`src/rtl/z80_bus_pkg.sv`:
```
// Shared definitions for the Z80 bus-cycle sequencer: cycle types and T-state encoding.
package z80_bus_pkg;

  localparam logic [1:0] CYC_FETCH = 2'b00;
  localparam logic [1:0] CYC_READ  = 2'b01;
  localparam logic [1:0] CYC_WRITE = 2'b10;
  localparam logic [1:0] CYC_RSVD  = 2'b11;

  typedef enum logic [2:0] {
    ST_IDLE = 3'd0,
    ST_T1   = 3'd1,
    ST_T2   = 3'd2,
    ST_TW   = 3'd3,
    ST_T3   = 3'd4,
    ST_T4   = 3'd5
  } state_t;

endpackage

```
`src/rtl/z80_bus_sequencer.sv`:
```
// Z80 bus-cycle sequencer: turns single-cycle core requests into T-state
// accurate active-low m1/mreq/rd/wr strobes with address, write data and
// captured read data. No refresh cycle is generated.
//
// Handshake: a request is taken on the rising edge where ready=1, req=1 and
// req_type != 2'b11. ready is a registered output and never depends on req.
// done is a one-cycle pulse in the final T-state; ready is also high then,
// so a request presented alongside done starts the next T1 immediately.
module z80_bus_sequencer
  import z80_bus_pkg::*;
#(
  parameter int ADDR_W = 16,
  parameter int DATA_W = 8
) (
  input  logic              clk,
  input  logic              reset,
  input  logic              req,
  input  logic [1:0]        req_type,
  input  logic [ADDR_W-1:0] req_addr,
  input  logic [DATA_W-1:0] req_wdata,
  output logic              ready,
  output logic              done,
  output logic [DATA_W-1:0] rdata,
  output logic              m1,
  output logic              mreq,
  output logic              rd,
  output logic              wr,
  output logic [ADDR_W-1:0] address,
  output logic [DATA_W-1:0] dout,
  input  logic [DATA_W-1:0] din,
  input  logic              wait_n,
  output logic [2:0]        state_dbg
);

  state_t     state;
  state_t     state_nx;
  logic [1:0] cyc_q;
  logic [1:0] cyc_nx;
  logic       accept;
  logic       cap_en;
  logic       m1_d;
  logic       mreq_d;
  logic       rd_d;
  logic       wr_d;
  logic       done_d;
  logic       ready_d;

  assign state_dbg = state;

  // Request acceptance and the cycle type that the next state will run under.
  always_comb begin
    accept = ready && req && (req_type != CYC_RSVD);
    cyc_nx = accept ? req_type : cyc_q;
  end

  // Next-state logic; wait_n only matters when leaving T2 or TW.
  always_comb begin
    state_nx = state;
    case (state)
      ST_IDLE: if (accept) state_nx = ST_T1;
      ST_T1:   state_nx = ST_T2;
      ST_T2,
      ST_TW:   state_nx = wait_n ? ST_T3 : ST_TW;
      ST_T3: begin
        if (cyc_q == CYC_FETCH) state_nx = ST_T4;
        else                    state_nx = accept ? ST_T1 : ST_IDLE;
      end
      ST_T4:   state_nx = accept ? ST_T1 : ST_IDLE;
      default: state_nx = ST_IDLE;
    endcase
  end

  // Strobe/done/ready decode from the next state so the registered outputs
  // line up with the state they belong to.
  always_comb begin
    m1_d   = 1'b1;
    mreq_d = 1'b1;
    rd_d   = 1'b1;
    wr_d   = 1'b1;
    done_d = 1'b0;
    case (state_nx)
      ST_T1: begin
        mreq_d = 1'b0;
        m1_d   = (cyc_nx != CYC_FETCH);
        rd_d   = (cyc_nx == CYC_WRITE);
      end
      ST_T2,
      ST_TW: begin
        mreq_d = 1'b0;
        m1_d   = (cyc_nx != CYC_FETCH);
        rd_d   = (cyc_nx == CYC_WRITE);
        wr_d   = (cyc_nx != CYC_WRITE);
      end
      ST_T3: begin
        // Fetch releases its strobes in T3; read/write finish here.
        if (cyc_nx != CYC_FETCH) begin
          mreq_d = 1'b0;
          rd_d   = (cyc_nx == CYC_WRITE);
          wr_d   = (cyc_nx != CYC_WRITE);
          done_d = 1'b1;
        end
      end
      ST_T4:   done_d = 1'b1;
      default: ;
    endcase
    ready_d = (state_nx == ST_IDLE) || done_d;
  end

  // Fetch samples din leaving T2/TW; read samples it leaving T3.
  always_comb begin
    cap_en = ((cyc_q == CYC_FETCH) && ((state == ST_T2) || (state == ST_TW)) &&
              (state_nx == ST_T3)) ||
             ((cyc_q == CYC_READ) && (state == ST_T3));
  end

  // State register and latched request type.
  always_ff @(posedge clk or posedge reset) begin
    if (reset) begin
      state <= ST_IDLE;
      cyc_q <= CYC_FETCH;
    end else begin
      state <= state_nx;
      cyc_q <= cyc_nx;
    end
  end

  // Registered bus outputs, latched address/write data and captured read data.
  always_ff @(posedge clk or posedge reset) begin
    if (reset) begin
      m1      <= 1'b1;
      mreq    <= 1'b1;
      rd      <= 1'b1;
      wr      <= 1'b1;
      done    <= 1'b0;
      ready   <= 1'b1;
      address <= '0;
      dout    <= '0;
      rdata   <= '0;
    end else begin
      m1    <= m1_d;
      mreq  <= mreq_d;
      rd    <= rd_d;
      wr    <= wr_d;
      done  <= done_d;
      ready <= ready_d;
      if (accept) address <= req_addr;
      if (accept && (req_type == CYC_WRITE)) dout <= req_wdata;
      if (cap_en) rdata <= din;
    end
  end

endmodule

```
`config.mk`:
```
export PLATFORM = asap7
export DESIGN_NAME = z80_bus_sequencer
export DESIGN_NICKNAME = d
export VERILOG_FILES = /design/src/rtl/z80_bus_pkg.sv /design/src/rtl/z80_bus_sequencer.sv
export SDC_FILE = /design/constraint.sdc
export NUM_CORES = 1
export LEC_CHECK = 0
export BUFFER_PORTS_ARGS = -buffer_cell BUFx4_ASAP7_75t_R
export CORE_ASPECT_RATIO = 1.4
export CORE_UTILIZATION = 38
export CORNER = BC
export DETAILED_ROUTE_END_ITERATION = 6
export MAX_ROUTING_LAYER = M5
export PLACE_DENSITY = 0.61
export SYNTH_ARGS = -nofsm -noshare
export SYNTH_HDL_FRONTEND = slang
export SYNTH_SLANG_ARGS = --single-unit
```
`constraint.sdc`:
```
# times in ps, capacitances in fF
create_clock -name clk -period 259 [get_ports clk]
set_clock_uncertainty 15 [all_clocks]
set_input_delay 51.8 -clock clk [delete_from_list [all_inputs] [get_ports clk]]
set_output_delay 51.8 -clock clk [all_outputs]
set_load 3 [all_outputs]
```
## Word level (Yosys, flattened, before mapping)

Index checks and enable logic that the tools add are counted.
Widths: inputs -> output; s select.

| cells by class | value |
|---|---|
| equality and inequality tests | 15 |
| reduce and logical (&&, ||, !) cells | 16 |
| mux-type cells | 15 |

Operators by type and width:

| operator | number |
|---|---|
| $pmux 3 s5 | 1 |
| $eq 3x2->1 const B | 4 |
| $eq 3x3->1 const B | 4 |
| $mux 3 | 3 |
| $pmux 1 s2 | 4 |
| $eq 3x1->1 const B | 2 |
| $logic_and 1x1->1 | 6 |
| $logic_not 3->1 | 2 |
| $mux 1 | 6 |
| $eq 2x2->1 const B | 2 |
| $ne 2x2->1 const B | 2 |
| $reduce_or 2->1 | 2 |
| $logic_or 1x1->1 | 3 |
| $reduce_or 3->1 | 1 |
| $eq 2x1->1 const B | 1 |
| $logic_not 2->1 | 1 |
| $mux 2 | 1 |
| $reduce_bool 2->1 | 1 |

| storage, ports and cells | value |
|---|---|
| output and inout bits | 41 |
| flip-flop bits (word level) | 43 |

## Logic depth before layout (Yosys ltp)

Gate-level depths: netlist of run 1.

| logic depth | value |
|---|---|
| depth after elaboration | 8 |
| gate-level depth with buffers | 8 |

## Worst setup path before layout of run 1

Ideal clock, no wire load.

| timing path | value |
|---|---|
| path type | reg2reg |
| from | register state[2] (netlist: state_dbg[2]) |
| to | register rdata[0] |
| slack | 64.1 ps |
| arrival time | 165.3 ps |
| stages on the path, launching flop included | 8 |
| buffers on the path | 2 |
| data required time | 229.4 ps |
| path through | DFFASRHQNx1 > INVx5 > OR4x1 > AO21x1 > BUFx6f > BUFx12f > NAND2x1 > OA21x2 |

| between the ends | value |
|---|---|
| longest elaborated chain between the ends | 6 |

Ends and longest elaborated chain:

| element | line | source |
|---|---|---|
| from (decl) | z80_bus_sequencer.sv:35 | `state_t state;` |
| from (signal assigned) | z80_bus_sequencer.sv:122 | `state <= state_nx;` |
| $eq 3x2->1 | z80_bus_sequencer.sv:59, z80_bus_sequencer.sv:111 |  |
| $reduce_or 2->1 | z80_bus_sequencer.sv:59 | `case (state)` |
| $pmux 3 s5 | z80_bus_sequencer.sv:59 |  |
| $eq 3x3->1 | z80_bus_sequencer.sv:112 | `(state_nx == ST_T3)) \|\|` |
| $logic_and 1x1->1 | z80_bus_sequencer.sv:111 | `cap_en = ((cyc_q == CYC_FETCH) && ((state == ST_T2) \|\| (state == ST_TW)) &&` |
| $logic_or 1x1->1 (*) | z80_bus_sequencer.sv:112 |  |
| to (signal assigned) | z80_bus_sequencer.sv:148 | `if (cap_en) rdata <= din;` |
| to (decl) | z80_bus_sequencer.sv:23 | `output logic [DATA_W-1:0] rdata,` |

Mark *: on every way between the ends. The rest lies on a longest branch, timed or not.
A chain may end at the register's enable or synchronous reset.

## Worst setup path in the final report of run 1

| timing path | value |
|---|---|
| from | register state[1] (netlist: state_dbg[1]) |
| to | output port state_dbg[1] |

RTL lines:

| element | line | source |
|---|---|---|
| to (decl) | z80_bus_sequencer.sv:32 | `output logic [2:0] state_dbg` |

No word-level cell between the ends.

==> flow_summary_export.csv, run 1 <==
group,metric,value,unit
drt,vias_per_cell,5.03,
floorplan,die_x,9.40,µm
drt,num_vias,2000,
clock_tree,clock_sinks,43,
cells_and_area,multiInputGateArea,9.33,µm²
placed_design,hpwl,440,µm
clock_tree,cts-root-buf,"BUFx2",
drt,ant_nets,0,
critical_path,r2r-end,"rdata[3]$_DFFE_PP0P_",
drt,wl_m2,212,µm
power_and_ir_drop,p_leak,21.4,nW
global_route,grt_usage,8.09,%
timing,fin_crit,219,ps
power_and_ir_drop,power.internal,945,µW
placed_design,io_buffers,78,
cells_and_area,final_net_count,359,
cells_and_area,final_cell_mix,"78 x BUFx4, 48 x INVx1, 43 x DFFASRHQNx1, 43 x TIEHIx1, 35 x OA21x2",
clock_tree,cts_setup_buffers,0,
global_route,grt_pass1_wl,931,µm
flow_run,maxCapViolations,0,
worst_hold_path,holdCritPathClass,"input port to flip-flop",
placed_design,place_ws,37.2,ps
floorplan,start_util,38.6,%
critical_path,rr_startpoint,"state_dbg[2]$_DFF_PP0_",
cells_and_area,regArea,16.3,µm²
worst_hold_path,worstHoldStart,"req_wdata[7]",
drt,wirelength,551,µm
critical_path,crit_type,"flip-flop to primary output",
clock_tree,path_clk_slew,29,ps
placed_design,dpl.cell_count,390,
cells_and_area,n_antenna_cell,0,
drt,wl_m4,49,µm
cells_and_area,drive_above_1_share,46.9,%
clock_tree,ctsHoldBuffers,0,
cells_and_area,layout_commonest_cell,"BUFx4",
clock_tree,numCtsBuffers,5,
drt,drt_pass1_iterations,4,
synth,synth_area_per_cell,0.146,µm²
placed_design,gp_congestion,0.541,
synth,synth-seq-cells,43,
critical_path,cp.required,192,ps
clock_tree,clock_latency,40,ps
drt,drc_errors,0,
synth,ys_seq_area_share,56.0,%
global_route,grt_overflow_total,0,
critical_path,r2r_cells,5,
critical_path,cp_max_fo,8,
floorplan,ios,79,
power_and_ir_drop,power_switching_share,34.7,%
power_and_ir_drop,power_frac_seq,36.1,%
global_route,grt_pass1_vias,2113,
timing,setup_viol,0,
clock_tree,clockBufferDepth,2,
cells_and_area,final_cells,398,
power_and_ir_drop,max-vdd-ir-drop,5730,µV
synth,synth_area_leader_cell,"DFFASRHQNx1",
synth,yosys.area.top_type_share,56.0,%
timing,layout_setup_ws,39.7,ps
cells_and_area,n_fill_cell,439,
power_and_ir_drop,clkPwrFrac,10.6,%
critical_path,cp-start-kind,"flip-flop",
clock_tree,cts_resized,0,
clock_tree,htreeDepth,2,
timing,rsz0062_at_grt,"no",
drt,post_drt_wl_per_cell,1.38,µm
timing,max_freq,4560,MHz
floorplan,die_y,12.4,µm
power_and_ir_drop,p_switching,503,µW
outcome,status,"complete, no violations",
floorplan,fp.coreArea,75.3,µm²
worst_hold_path,hold_depth,2,
floorplan,rows,38,
timing,drv_slew,0,
drt,wl_m3,247,µm
critical_path,reg2reg_setup_slack,41,ps
synth,syn_inst,200,
floorplan,die_area,116,µm²
power_and_ir_drop,p_comb_share,53.3,%
synth,syn_area,29.1,µm²
timing,worstMarginPinSlew,101,ps
power_and_ir_drop,power.density,35200,nW/µm²
worst_hold_path,holdPathEnd,"dout[7]$_DFFE_PP0P_",
synth,synth_cell_type_count,25,
synth,synth_warnings,1,
global_route,grt_max_degree,22,
clock_tree,cts_tree,"done",
critical_path,worstSetupEndpointType,"primary output",
timing,hold_viol_final,0,
critical_path,critPathArrivalTime,153,ps
timing,max_slew_margin,68.4,%
drt,drt_iter0_markers,20,
synth,synthTopCellsByArea,"DFFASRHQNx1 56%, OA21x2 12%, INVx1 7.2%",
timing,period_share,84.7,%
timing,fin_tns_setup,0,ps
cells_and_area,area_growth,41.4,%
## flip-flops by register name (all words and copies together) (netlist names)
name,count
address,16
dout,8
rdata,8
state_dbg,3
cyc_q,2
done,1
m1,1
mreq,1
rd,1
ready,1
wr,1
## worst max-delay path by stage
stage	start	endpoint	slack, ps	cells after the start
floorplan	state_dbg[2]$_DFF_PP0_	rdata[0]$_DFFE_PP0P_	64	7
detailed placement	wait_n	rdata[4]$_DFFE_PP0P_	37	6
global placement	wait_n	rdata[0]$_DFFE_PP0P_	40	6
finish	state_dbg[1]$_DFF_PP0_	state_dbg[1]	40	2
CTS	state_dbg[1]$_DFF_PP0_	state_dbg[1]	39	2
global route	state_dbg[1]$_DFF_PP0_	rdata[6]$_DFFE_PP0P_	32	5
## synthesized netlist by cell type, drive strengths merged
library cell and number:
AND3 3, AND5 1, AO21 5, AOI21 2
BUF 10, DFFASRHQN 43, INV 50, NAND2 20
NOR2 1, OA21 35, OA211 3, OA22 1
OAI22 1, OR2 17, OR3 4, OR4 3
TIEHI 1
## power groups by stage
| stage | Clock, mW | Combinational [mW] | Sequential, mW |
|---|---|---|---|
| floorplan | 0 | 0.561 | 0.517 |
| global placement | 0 | 0.774 | 0.531 |
| detailed placement | 0 | 0.777 | 0.532 |
| CTS | 0.157 | 0.779 | 0.523 |
| global route | 0.164 | 0.809 | 0.531 |
| finish | 0.154 | 0.772 | 0.522 |
## stage by stage
stage | hold WS (ps) | power (mW) | cell area [µm²] | util, %
detailed placement | 33.0 | 1.31 | 40.3 | 53.5
global route | 9.91 | 1.50 | 41.2 | 54.6
global placement | 33.2 | 1.31 | 40.3 | 53.5
finish | 13.4 | 1.45 | 41.2 | 54.6
CTS | 12.0 | 1.46 | 41.2 | 54.6
floorplan | 31.5 | 1.08 | 31.0 | -
## final cells by class
cell class	count	area share [%]
Sequential cell	43	39.6
Inverter	50	5.53
Tie cell	43	4.57
Clock inverter	1	0.177
Multi-Input combinational cell	96	22.7
Timing Repair Buffer	82	20.2
Tap cell	76	5.38
Clock buffer	7	1.88
## worst max-delay path, stage by stage, from the launching register on
cell and delay, ps:
DFFASRHQNx1 67, INVx1 20, BUFx4 24
## metal layers
| layer | GRT usage [%] | part of all wire (%) |
|---|---|---|
| M2 | 12.7 | 38 |
| M3 | 11.8 | 45 |
| M4 | 2.91 | 8.9 |
| M5 | 3.18 | 7.6 |
| M6 | - | 0 |
| M7 | - | 0 |
## cells by family after synthesis
logic type	count (synthesis)	synth area share, %
compound gates	47	16.8
buf+inv	60	11.8
flops	43	56.0
simple gates	49	15.2
other cells	1	0.150
(Power assumes the default switching activity.)
==> inputs of run 2 (changes only) <==
- PLACE_DENSITY: 0.61 -> 0.63
- clock period: 259 -> 180 ps (I/O delays scaled with it)
==> run 2 against run 1 <==
The flow now finishes with violations (negative setup slack). Clock-buffer cell count down 1. Critical path depth is 4 higher. Final area is 12% higher. Global-route usage up 0.49 points. Hold slack got worse by 12 ps. Sequential share of layout area shrank 4.1 points. Setup slack worse by 44 ps. Register-to-register slack lost 45 ps. Flip-flop and latch count unchanged. First-iteration DRC count is 90% higher. Wire length rose by 10%. Critical path type is now flip-flop to flip-flop.
==> flow_summary_export.csv, run 2 (synthesis results as in run 1) <==
group,metric,value,unit
drt,wl_m2,233,µm
drt,highest_layer,"M5",
power_and_ir_drop,power,2.20,mW
cells_and_area,regArea,16.3,µm²
floorplan,rows,38,
cells_and_area,n_antenna_cell,0,
timing,max_freq,5420,MHz
clock_tree,path_clk_slew,29,ps
floorplan,fp.coreArea,75.3,µm²
cells_and_area,final_net_count,412,
outcome,status,"finished, violations left",
cells_and_area,top_register,"address",
cells_and_area,area_growth,57.6,%
power_and_ir_drop,clkPwrFrac,7.7,%
drt,wirelength,606,µm
cells_and_area,multiInputGateArea,9.64,µm²
drt,wl_m3,291,µm
timing,hold_viol_final,0,
floorplan,die_area,116,µm²
timing,period_share,102,%
drt,drc_errors,0,
global_route,grt_max_degree,44,
timing,drv_slew,0,
critical_path,crit_type,"flip-flop to flip-flop",
drt,drt_iter0_markers,38,
outcome,violations,"negative setup slack",
placed_design,place_ws,-1.04,ps
global_route,grt_usage,8.58,%
critical_path,worstSetupEndpointType,"flip-flop",
drt,wl_m4,43,µm
cells_and_area,layout_commonest_cell,"BUFx4",
power_and_ir_drop,p_leak,25.6,nW
floorplan,start_util,38.6,%
critical_path,crit_chain,"BUFx3 -> OR4x1 -> AO21x2 -> BUFx6f -> NAND2x1 -> OA21x2",
flow_run,maxCapViolations,0,
power_and_ir_drop,p_switching,773,µW
placed_design,io_buffers,78,
clock_tree,clockBufferDepth,2,
floorplan,die_x,9.40,µm
clock_tree,cts_tree,"done",
drt,post_drt_wl_per_cell,1.34,µm
placed_design,gp_congestion,0.545,
cells_and_area,utilization,60.9,%
drt,vias_per_cell,5.08,
global_route,grt_pass1_vias,2293,
floorplan,die_y,12.4,µm
critical_path,cp.required,193,ps
drt,num_vias,2289,
timing,worstMarginPinSlew,64.5,ps
cells_and_area,top_regs,"address (16), dout (8), rdata (8)",
critical_path,cp-start-kind,"flip-flop",
cells_and_area,n_fill_cell,396,
power_and_ir_drop,max-vdd-ir-drop,8530,µV
timing,fin_hold_ws,1.87,ps
power_and_ir_drop,power_switching_share,35.2,%
timing,fin_crit,184,ps
timing,setup_viol,10,
floorplan,ios,79,
critical_path,slowest_stage,"DFFASRHQNx1",
timing,fin_tns_setup,-29.2,ps
placed_design,hpwl,428,µm
critical_path,cpPeakStageDelay,47,ps
global_route,grt_overflow_total,0,
power_and_ir_drop,p_comb_share,58.6,%
critical_path,critPathArrivalTime,197,ps
global_route,grt_pass1_wl,987,µm
power_and_ir_drop,power_frac_seq,33.7,%
timing,layout_setup_ws,-4.34,ps
drt,ant_nets,0,
power_and_ir_drop,power.internal,1.42,mW
clock_tree,clock_latency,40,ps
critical_path,cp_max_fo,8,
drt,drt_pass1_iterations,4,
cells_and_area,final_cell_mix,"70 x BUFx4, 46 x INVx1, 43 x DFFASRHQNx1, 43 x TIEHIx1, 41 x BUFx2",
clock_tree,cts-root-buf,"BUFx2",
cells_and_area,drive_above_1_share,56.5,%
clock_tree,clock_sinks,43,
cells_and_area,largest_reg_flops,16,
timing,max_slew_margin,79.9,%
timing,rsz0062_at_grt,"yes",
clock_tree,htreeDepth,2,
power_and_ir_drop,power.density,47900,nW/µm²
clock_tree,numCtsBuffers,5,
worst_hold_path,holdCritPathClass,"input port to asynchronous set/reset pin",
==> run 2: cell types whose count changed in the layout (fill, tap and decap cells not counted), sizes merged <==
cell and change:
INV +1, BUF +52
==> run 2: repair_timing <==
action                                 in CTS  in global routing
hold buffers                               32                  1
endpoints found under the hold margin      32                  1
setup buffers                               6                  4
setup endpoints to repair                  14                 22
gates cloned                                1                  2
pin swaps                                   4                  1
resized for setup                           4                 18
==> run 2: final cells by class <==
class	instances	area share [%]
Tap cell	76	4.83
Clock buffer	6	0.953
Inverter	50	5.05
Clock inverter	2	0.318
Timing Repair Buffer	135	28.2
Tie cell	43	4.10
Multi-Input combinational cell	96	21.0
Sequential cell	43	35.5
==> run 2: per-layer routing <==
metal / GRT usage, % / up-vias
M1: - / 911
M2: 13.8 / 1223
M3: 13.0 / 109
M4: 2.62 / 46
M5: 2.93 / 0
M6: - / 0
M7: - / -
==> run 2: per-stage QoR <==
step / instances / area [µm²]
4_1_cts: 444 / 44.8
3_3_place_gp: 398 / 41.3
2_1_floorplan: 242 / 31.0
5_1_grt: 451 / 45.9
6_report: 451 / 45.9
3_5_place_dp: 398 / 41.3
==> run 2: worst max-delay path, delay by kind of cell, from the launching register on <==
kind,cells,cell delay (ps)
AO/OA/AOI/OAI,2,36
buffers and inverters,2,36
flip-flops,1,47
AND/OR/NAND/NOR,2,36
==> run 2: worst paths after layout <==
check                                       endpoint  slack, ps                    from  depth (start not counted)
worst min register to register  rdata[0]$_DFFE_PP0P_         33    rdata[0]$_DFFE_PP0P_                          2
worst max register to register  rdata[2]$_DFFE_PP0P_         -4  state_dbg[1]$_DFF_PP0_                          6
worst min-delay path            rdata[3]$_DFFE_PP0P_          2                   reset                          3
min in group clk                 dout[2]$_DFFE_PP0P_          9            req_wdata[2]                          3
worst max-delay path            rdata[2]$_DFFE_PP0P_         -4  state_dbg[1]$_DFF_PP0_                          6
max in group asynchronous            ready$_DFF_PP1_        108                   reset                          3
==> run 2: power groups by stage <==
stage / clock, mW / sequential [mW] / combinational (mW)
floorplan: 0 / 0.744 / 0.807
global placement: 0 / 0.754 / 1.17
detailed placement: 0 / 0.754 / 1.18
CTS: 0.173 / 0.734 / 1.24
global route: 0.185 / 0.751 / 1.34
finish: 0.169 / 0.740 / 1.29
